[config.mk]
export PLATFORM = asap7
export DESIGN_NAME = mem_arbiter
export DESIGN_NICKNAME = d
export VERILOG_FILES = /design/src/rtl/mem_arb_pkg.sv /design/src/rtl/mem_arb_starve_cnt.sv /design/src/rtl/mem_arbiter.sv
export SDC_FILE = /design/constraint.sdc
export NUM_CORES = 1
export LEC_CHECK = 0
export ABC_AREA = 1
export BUFFER_PORTS_ARGS = -buffer_cell BUFx4_ASAP7_75t_R
export CAP_MARGIN = 20
export CORE_MARGIN = 2.5
export CORE_UTILIZATION = 52
export CORNER = WC
export CTS_BUF_LIST = BUFx4_ASAP7_75t_R BUFx8_ASAP7_75t_R BUFx16f_ASAP7_75t_R
export CTS_CLUSTER_DIAMETER = 5
export DETAILED_ROUTE_END_ITERATION = 8
export GPL_ROUTABILITY_DRIVEN = 0
export PLACE_DENSITY = 0.83
export SETUP_SLACK_MARGIN = 40.0
export SLEW_MARGIN = 20
export SYNTH_ARGS = -nofsm -noshare
export SYNTH_HDL_FRONTEND = slang
export SYNTH_SLANG_ARGS = --single-unit
[constraint.sdc]
# times in ps, capacitances in fF
create_clock -name clk_i -period 460 [get_ports clk_i]
set_clock_uncertainty 15 [all_clocks]
set_input_delay 46 -clock clk_i [delete_from_list [all_inputs] [get_ports clk_i]]
set_output_delay 46 -clock clk_i [all_outputs]
set_load 5 [all_outputs]
[src/rtl/mem_arb_pkg.sv]
// Shared types for the instruction-fetch / data memory arbiter.
package mem_arb_pkg;

    localparam int STARVE_MAX_DEFAULT = 4;

    typedef enum logic [1:0] {
        ST_IDLE    = 2'd0,
        ST_BUSY_IF = 2'd1,
        ST_BUSY_D  = 2'd2
    } arb_state_t;

    typedef enum logic {
        SRC_IF = 1'b0,
        SRC_D  = 1'b1
    } arb_src_t;

    typedef struct packed {
        arb_src_t    src;
        logic        we;
        logic [31:0] adr;
        logic [31:0] wdata;
    } arb_txn_t;

endpackage

[src/rtl/mem_arb_starve_cnt.sv]
// Saturating count of data grants issued while a fetch request is waiting.
module mem_arb_starve_cnt
    import mem_arb_pkg::*;
#(
    parameter int MAX = STARVE_MAX_DEFAULT
) (
    input  logic clk_i,
    input  logic rst_i,
    input  logic inc,
    input  logic clr,
    output logic at_max
);

    localparam int W = $clog2(MAX + 1);
    localparam logic [W-1:0] MAX_V = W'(MAX);

    logic [W-1:0] cnt_q;

    // Clear wins over increment; increment stops at MAX.
    always_ff @(posedge clk_i) begin
        if (!rst_i) begin
            cnt_q <= '0;
        end else if (clr) begin
            cnt_q <= '0;
        end else if (inc && (cnt_q != MAX_V)) begin
            cnt_q <= cnt_q + 1'b1;
        end
    end

    assign at_max = (cnt_q == MAX_V);

endmodule

[src/rtl/mem_arbiter.sv]
// Two-port (fetch / data) arbiter in front of a single-outstanding memory port.
//
//   state      | meaning
//   -----------+-------------------------------------------------------------
//   ST_IDLE    | no access in flight; grants are issued combinationally here
//   ST_BUSY_IF | fetch access on the memory port, waiting for mem_ack_i
//   ST_BUSY_D  | data access on the memory port, waiting for mem_ack_i
module mem_arbiter
    import mem_arb_pkg::*;
#(
    parameter int STARVE_MAX = STARVE_MAX_DEFAULT
) (
    input  logic        clk_i,
    input  logic        rst_i,
    input  logic        if_req_i,
    input  logic [31:0] if_adr_i,
    output logic        if_gnt_o,
    output logic        if_rvalid_o,
    output logic [31:0] if_rdata_o,
    input  logic        d_req_i,
    input  logic        d_we_i,
    input  logic [31:0] d_adr_i,
    input  logic [31:0] d_wdata_i,
    output logic        d_gnt_o,
    output logic        d_rvalid_o,
    output logic [31:0] d_rdata_o,
    output logic        mem_req_o,
    output logic        mem_we_o,
    output logic [31:0] mem_adr_o,
    output logic [31:0] mem_wdata_o,
    input  logic [31:0] mem_rdata_i,
    input  logic        mem_ack_i
);

    arb_state_t state_q, state_d;
    arb_txn_t   txn_q, txn_d;
    logic       cnt_inc, cnt_clr, at_max;
    logic       busy, busy_if, busy_d;

    assign busy_if = (state_q == ST_BUSY_IF);
    assign busy_d  = (state_q == ST_BUSY_D);
    assign busy    = busy_if || busy_d;

    mem_arb_starve_cnt #(
        .MAX (STARVE_MAX)
    ) u_starve_cnt (
        .clk_i  (clk_i),
        .rst_i  (rst_i),
        .inc    (cnt_inc),
        .clr    (cnt_clr),
        .at_max (at_max)
    );

    // State and transaction register; reset abandons any access in flight.
    always_ff @(posedge clk_i) begin
        if (!rst_i) begin
            state_q <= ST_IDLE;
            txn_q   <= '0;
        end else begin
            state_q <= state_d;
            txn_q   <= txn_d;
        end
    end

    // Arbitration, grants and next state; data has priority unless fetch has starved.
    always_comb begin
        state_d  = state_q;
        txn_d    = txn_q;
        if_gnt_o = 1'b0;
        d_gnt_o  = 1'b0;
        cnt_inc  = 1'b0;
        cnt_clr  = 1'b0;
        case (state_q)
            ST_IDLE: begin
                if (rst_i) begin
                    cnt_clr = !if_req_i;
                    if (if_req_i && (!d_req_i || at_max)) begin
                        if_gnt_o    = 1'b1;
                        cnt_clr     = 1'b1;
                        state_d     = ST_BUSY_IF;
                        txn_d.src   = SRC_IF;
                        txn_d.we    = 1'b0;
                        txn_d.adr   = if_adr_i;
                        txn_d.wdata = 32'd0;
                    end else if (d_req_i) begin
                        d_gnt_o     = 1'b1;
                        cnt_inc     = if_req_i;
                        state_d     = ST_BUSY_D;
                        txn_d.src   = SRC_D;
                        txn_d.we    = d_we_i;
                        txn_d.adr   = d_adr_i;
                        txn_d.wdata = d_wdata_i;
                    end
                end
            end
            ST_BUSY_IF, ST_BUSY_D: begin
                if (mem_ack_i) begin
                    state_d = ST_IDLE;
                end
            end
            default: begin
                state_d = ST_IDLE;
            end
        endcase
    end

    // Completion pulses and read data capture; write completions leave d_rdata_o untouched.
    always_ff @(posedge clk_i) begin
        if (!rst_i) begin
            if_rvalid_o <= 1'b0;
            d_rvalid_o  <= 1'b0;
            if_rdata_o  <= '0;
            d_rdata_o   <= '0;
        end else begin
            if_rvalid_o <= busy_if && mem_ack_i;
            d_rvalid_o  <= busy_d && mem_ack_i;
            if (busy_if && mem_ack_i) begin
                if_rdata_o <= mem_rdata_i;
            end
            if (busy_d && mem_ack_i && !txn_q.we) begin
                d_rdata_o <= mem_rdata_i;
            end
        end
    end

    assign mem_req_o   = busy;
    assign mem_we_o    = busy && txn_q.we;
    assign mem_adr_o   = busy ? txn_q.adr : 32'd0;
    assign mem_wdata_o = busy ? txn_q.wdata : 32'd0;

endmodule

==> results.md, run 1 <==
* Outcome: stopped before the end
* Pre-CTS setup slack at 19.12 ps
* Mapped cell area at 99.22 um^2
* Compound-Gate Fraction of Synth Area at 21.82%
* Worst End Pin Type: top-level output
* CTS Buf Count at 17
* Stop err: [ERROR DPL-0038] Utilization greater than 100%, impossible to legalize
* Root buf cell: BUFx4
* Clock Path Buffers at 2
* IO Pins at 268
* Num rows at 50
* Xor and xnor fraction of the mapped netlist area at 0.4849%
* Port Buf Inserts at 267
* Initial Util at 53.37%
* Fail Step: global routing (5_1_grt)
* Worst_ep grt: mem_adr_o[28]
* Post-Syn Nets at 937
* Adder-Cell Fraction of Synth Area at 0%
* Die height at 18.81 um
* Mean post-synth cell area at 0.1236 um^2
* Synth cell types at 23
* Largest net degree at the start of global routing at 66
* Post-Syn Instances at 803
* Main combinational cell family by area after synthesis: simple AND/OR/NAND/NOR gates
* Clock sink total at 136
* Syn. warnings at 1
* Die X at 18.81 um
* Register bit count reported by yosys at 136
* Simple-gate area share of the yosys netlist at 25.89%
* H-tree lvl count at 4
* Sequential area share after synthesis at 39.97%
* Final HPWL DP at 2060 um
timing repair:
item / 4_1_cts
gates resized for setup: 227
setup buffers: 18
hold endpoints to repair: 135
hold buffers: 234
setup endpoints to repair: 135
pin swaps: 10
gates cloned: 9
stage by stage:
stage | TNS, ps | util, % | cells | area, um^2
after CTS | -3734 | 85.41 | 1399 | 158.8
after detailed placement | 0 | 67.10 | 1106 | 124.7
after global placement | 0 | 67.10 | 1106 | 124.7
after floorplan | 0 | - | 803 | 99.22
cell families after synthesis:
| group | Yosys count |
|---|---|
| compound gates | 171 |
| flops | 136 |
| simple gates | 290 |
| xor+xnor | 3 |
| buf+inv | 203 |
Yosys cell counts:
cell	instances	area [um^2]
NAND3x1	1	0.1604
AND2x2	3	0.2624
OA211x2	32	3.732
AOI211x1	31	5.424
DFFHQNx1	136	39.66
BUFx6f	3	0.4374
NOR2x2	2	0.2916
INVx4	1	0.08748
XNOR2x2	3	0.4811
NOR2x1	130	11.37
OAI21x1	10	1.166
INVx1	121	5.293
OA21x2	3	0.3062
BUFx2	66	4.811
OR2x2	42	3.674
BUFx4f	2	0.2333
OR4x1	1	0.1021
NAND2x2	2	0.2916
AOI21x1	93	10.85
AND3x1	1	0.08748
BUFx3	10	0.8748
NAND2x1	108	9.448
AO21x1	2	0.1750
==> run 2: changes to the inputs <==
Settings changed: CORE_UTILIZATION 52 to 40, CTS_BUF_LIST BUFx4_ASAP7_75t_R BUFx8_ASAP7_75t_R BUFx16f_ASAP7_75t_R to default, CTS_CLUSTER_DIAMETER 5 to default, PLACE_DENSITY 0.83 to default, PLACE_DENSITY_LB_ADDON from default to 0.15, SETUP_SLACK_MARGIN 40.0 to default.
==> run 2 against run 1 <==
Compared with the run above:
- the flow now finishes, with violations (setup timing)
- area after synthesis stayed put
- synthesized cell count stayed put
==> results.md, run 2 <==
* Outcome: finished, violations left
* Failing checks: setup timing
* Antenna cell count at 0
* Worst hold endpoint: d_rdata_o[15]
* Pleak at 2549 nW
* Mapped cell area at 99.22 um^2
* Clock Latency Late Sink at 123 ps
* Vias at 8,688
* RSZ-0062 raised after global routing: yes
* Multi-input gate area at 51.67 um^2
* Antenna Nets Post-Route at 0
* Top FF cell, synth: DFFHQNx1
* Slew @ Worst Pin at 236.2 ps
* Max Cap Viol at 0
* M4 WL at 385 um
* Largest cells by area after synthesis: DFFHQNx1, NOR2x1, AOI21x1, NAND2x1, AOI211x1
* Register area at 39.66 um^2
* IO Pins at 268
* Synth cell types at 23
* Reg2reg setup slack at -6 ps
* Fin area at 166.5 um^2
* Most frequent cells in the layout: BUFx2, BUFx4, DFFHQNx1
* Fin. max-slew vios at 0
* Share of layout cells above drive strength 1 at 57.95%
* Worst reg2reg path startpoint: state_q[0]
* Fin cells at 1,467
* First-pass GRT wire length at 4586 um
* CP Data Required Time at 399 ps
* All-Layer GR Usage at 8.395%
* M3 WL post-DR at 1444 um
* Gr ovfl total at 0
* Hold path depth at 5
* Max_slew headroom at 26.19%
* Clock sink total at 136
* Area Growth Syn to Fin at 67.82%
* Final worst setup slack at -30.93 ps
* Routed WL per cell at 2.170 um
* Crit Path Max Fanout at 7
* Worst hold path type: input pin to register
* End of the worst register-to-register path: txn_q[62]
* Syn. warnings at 1
* Inst Count DP at 1,124
* Drt drc at 0
* Critical path startpoint category: register
* 1st-pass router iterations at 4
* Die height at 20.75 um
* Die X at 20.75 um
* Post-synth top cells: DFFHQNx1, NOR2x1, INVx1, NAND2x1, AOI21x1
* Initial Util at 41.17%
* Largest net degree at the start of global routing at 66
* VDD IR max at 2826 uV
* Clock tree from TritonCTS: built
* Critical Path AT at 430 ps
* Largest regs: txn_q x65, d_rdata_o x32, if_rdata_o x32
* Core area at 241.0 um^2
* DRT iter0 DRCs at 157
* Critical path type: register to output port
* Final WL at 3184 um
* NumNets Final at 1,474
* Area leader, netlist: DFFHQNx1
* Achievable Freq at 2037 MHz
* Sequential area share after synthesis at 39.97%
* Die ar. at 430.5 um^2
* DR vias/cell at 5.922
* Register bit count reported by yosys at 136
* Reg clk slew, reported paths at 27 ps
* Final HPWL DP at 2143 um
* H-tree lvl count at 4
* CTS Buf Count at 17
* Num rows at 57
* CP Capture Type: output port
* Post-Syn Nets at 937
* Most numerous cell in the Yosys netlist: DFFHQNx1
* Post-Syn Instances at 803
* Mean post-synth cell area at 0.1236 um^2
* Crit path time final at 490.9 ps
* PD cells at 5296 nW/um^2
* Largest register FFs at 65
* Final setup vio count at 89
* Root buf cell: BUFx4
* Filler cells at 1,158
* Min-delay src: mem_rdata_i[15]
* Ys async rst share at 0%
* Routed M2 length at 1147 um
* Commonest non-fill, non-tap cell in the layout: BUFx2
* Top reg by flops: txn_q
* Vias in the first global route at 8,195
* Clock Path Buffers at 2
* Hold Fails Final Rpt at 0
* Final period utilization at 106.7%
* Placed Area at 125.6 um^2
* FF-to-FF path depth at 12
* Yosys top cell area share at 39.97%
* Port Buf Inserts at 267
run 2: cell counts after synthesis:
No cell type changed its count.
run 2: worst max-delay path by stage:
stage,from,to,cells past startpoint
after floorplan,state_q[0],mem_adr_o[23],6
after global placement,u_starve_cnt.cnt_q[1],d_gnt_o,6
after detailed placement,u_starve_cnt.cnt_q[1],d_gnt_o,6
after CTS,state_q[0],mem_wdata_o[0],6
after global routing,state_q[0],mem_wdata_o[0],6
final,state_q[0],mem_wdata_o[0],6
run 2: stage by stage:
stage	util (%)	hold WS [ps]	TNS, ps	setup slack, ps	total power, W
floorplan	-	42.77	0	47.38	0.0004395
finish	69.09	5.702	-1538	-30.93	0.0008818
detailed placement	52.12	69.70	0	33.42	0.0004986
global placement	52.12	70.29	0	38.94	0.0004985
CTS	66.23	-48.48	-1520	-31.22	0.0008653
global route	69.09	0.1288	-3434	-49.59	0.0009073
run 2: power breakdown:
group	total [W]	switching (W)	internal [W]	leakage [nW]
registers	0.000320	0.0000164	0.000304	362
logic	0.000252	0.000123	0.000126	2070
clock network	0.000310	0.000137	0.000173	119
run 2: routing by layer:
layer / up-vias / part of all wire [%] / GRT usage, %
M3: 502 / 45 / 15.57
M6: 0 / 0 / 0
M1: 3530 / - / -
M5: 0 / 6.5 / 3.912
M2: 4499 / 36 / 17.03
M4: 157 / 12 / 4.856
M7: - / 0 / 0
run 2: layout make-up:
class,instances,area share (%)
clock buffer,19,2.548
clock inverter,13,2.032
inverter,122,3.310
multi-input combinational,465,31.03
sequential,136,23.82
tap,114,1.996
timing repair buffer,598,35.26
run 2: worst max-delay path, stage by stage (launching register included):
cell	delay, ps
DFFHQNx1	82
INVx1	27
OR2x2	42
AND2x6	57
BUFx12f	39
NOR2x1	21
BUFx6f	35
run 2: kinds of logic (layout without fill, tap and decap cells):
logic type,Yosys count,in the layout,synth area share [%]
and+or+nand+nor,290,291,25.89
DFF,136,136,39.97
buffers and inverters,203,752,11.83
AOI/OAI and AO/OA,171,171,21.82
xor gates and xnor gates,3,3,0.4849
run 2: timing repair:
| action | CTS | global route |
|---|---|---|
| setup buffers | 12 | 25 |
| setup endpoints to repair | 68 | 136 |
| gates resized for setup | 226 | 54 |
| hold buffers | 236 | 26 |
| hold endpoints to repair | 132 | 16 |
| pin swaps | 7 | 9 |
| gates cloned | 7 | 6 |
No activity file was read; power rests on OpenSTA's default activity.
==> run 3: changes to the inputs <==
Settings changed: CTS_BUF_LIST from default to BUFx8_ASAP7_75t_R.
==> run 3 against run 2 <==
Compared with the run above:
- the flow still finishes with violations (setup timing)
- worst hold slack got worse by 0.41 ps
- clock power fell by 19%
- register-to-register slack improved by 22 ps
- first-iteration DRC count fell by 6.4%
- sequential share of layout area rose by 3.4 points
- cell count fell by 12%
- design area fell by 12%
- critical path depth fell by 1
- critical path type unchanged
- highest routed layer unchanged
==> results.md, run 3 (same netlist as run 2, synthesis figures left out) <==
* Fin cells at 1,289
* Critical path type: register to output port
* Achievable Freq at 2168 MHz
* Die height at 20.75 um
* First-pass GRT wire length at 4190 um
* Reg clk slew, reported paths at 28 ps
* Initial Util at 41.17%
* CP Capture Type: output port
* 1st-pass router iterations at 4
* Area Growth Syn to Fin at 46.95%
* Sw Share at 32.54%
* Die ar. at 430.5 um^2
* Largest register FFs at 65
* Design Power at 0.0007707 W
* Final setup vio count at 1
* Clock sink total at 136
* Comb power frac at 26.4%
* Die X at 20.75 um
* DRT iter0 DRCs at 147
* Clock tree from TritonCTS: built
* Num rows at 57
* Drt drc at 0
* Max stage delay on crit path at 100 ps
* DR vias/cell at 5.960
* Critical path startpoint category: register
* VDD IR max at 2132 uV
* Gr ovfl total at 0
* Hold Fails Final Rpt at 0
* IO Pins at 268
* Max_slew headroom at 39.72%
* PD cells at 5286 nW/um^2
* NumNets Final at 1,296
* Reg power frac at 41.0%
* Routed WL per cell at 2.208 um
* Vias at 7,683
* Worst hold path type: input pin to register
* Root buf cell: BUFx8
* Clock Path Buffers at 2
* Share of layout cells above drive strength 1 at 46.30%
* CP cell instances: NAND2x1 > AND2x6 > BUFx6f > NOR2x1 > BUFx4
* Critical Path AT at 400 ps
* RSZ-0062 raised after global routing: yes
* Inst Count DP at 1,124
* Fin util at 60.50%
* Multi-input gate area at 48.17 um^2
* Antenna cell count at 0
* Final WL at 2846 um
* H-tree lvl count at 4
* Failing checks: setup timing
* Largest regs: txn_q x65, d_rdata_o x32, if_rdata_o x32
* Crit Path Max Fanout at 7
* CTS Buf Count at 17
* Final worst setup slack at -1.307 ps
* Max stage delay cell, worst path: DFFHQNx1
* Slew @ Worst Pin at 192.9 ps
* Most frequent cells in the layout: BUFx4, DFFHQNx1, NOR2x1
* CP Data Required Time at 399 ps
* Setup TNS at -1.307 ps
* Clock Latency Late Sink at 91 ps
* Vias in the first global route at 7,363
* All-Layer GR Usage at 7.699%
* Fin. max-slew vios at 0
* Max Cap Viol at 0
* Top reg by flops: txn_q
* Outcome: finished, violations left
* Core area at 241.0 um^2
* Clock network power share at 32.6%
* Register area at 39.66 um^2
* Antenna Nets Post-Route at 0
* Commonest non-fill, non-tap cell in the layout: BUFx4
* Final period utilization at 100.3%
* Crit path time final at 461.3 ps
* Pleak at 2159 nW
* Hold slack final at 5.287 ps
* Bufs and invs on worst path at 2
* Final HPWL DP at 2143 um
* Largest net degree at the start of global routing at 66
* Top Family by Delay on Critical Path: simple AND/OR/NAND/NOR gates
* Filler cells at 1,267
* Sw power at 0.0002508 W
* Int Power at 0.0005177 W
* Port Buf Inserts at 267
==> run 3: tightest hold or removal path: stages <==
cell     delay (ps)
BUFx4            36
INVx4            27
AOI21x1          19
==> run 3: what timing repair did <==
action	4_1_cts	5_1_grt
pin swaps	4	4
setup buffers	6	5
gates resized for setup	21	103
endpoints found under the setup margin	68	85
endpoints found under the hold margin	91	0
hold buffers	114	0
gates cloned	1	4
==> run 3: metal layers <==
| metal | GRT usage (%) | wire length [um] | vias to the layer above |
|---|---|---|---|
| M1 | - | - | 3174 |
| M5 | 4.132 | 231 | 0 |
| M7 | 0 | 0 | - |
| M2 | 15.72 | 1061 | 3914 |
| M4 | 5.277 | 382 | 161 |
| M6 | 0 | 0 | 0 |
| M3 | 13.16 | 1172 | 434 |
==> run 3: through the flow <==
| step | area, um^2 | worst slack [ps] |
|---|---|---|
| after floorplan | 99.22 | 47.38 |
| after global placement | 125.6 | 38.94 |
| after detailed placement | 125.6 | 33.42 |
| after CTS | 141.7 | -7.548 |
| after global routing | 145.8 | -15.01 |
| final | 145.8 | -1.307 |
==> run 3: area by class of cell <==
cell class	count	share of cell area [%]
clock inverters	15	2.440
repair buffers	420	29.28
multi-input cells	465	33.04
well taps	114	2.280
flip-flops and latches	136	27.20
inverters	122	3.720
clock buffers	17	2.040
==> run 3: path summary, 6_finish.rpt <==
path / startpoint / end / slack [ps] / cells after the start
max: state_q[1] / mem_adr_o[24] / -1 / 5
min: rst_i / txn_q[37] / 5 / 3
max reg2reg: state_q[1] / if_rdata_o[26] / 16 / 7
min reg2reg: d_rdata_o[14] / d_rdata_o[14] / 70 / 1
==> run 3: power by group through the flow <==
| stage | Sequential (W) | Clock [W] | Combinational, W |
|---|---|---|---|
| 2_1_floorplan | 0.000324 | 0 | 0.000115 |
| 3_3_place_gp | 0.000326 | 0 | 0.000172 |
| 3_5_place_dp | 0.000326 | 0 | 0.000173 |
| 4_1_cts | 0.000316 | 0.000256 | 0.000193 |
| 5_1_grt | 0.000317 | 0.000265 | 0.000213 |
| 6_report | 0.000316 | 0.000251 | 0.000204 |
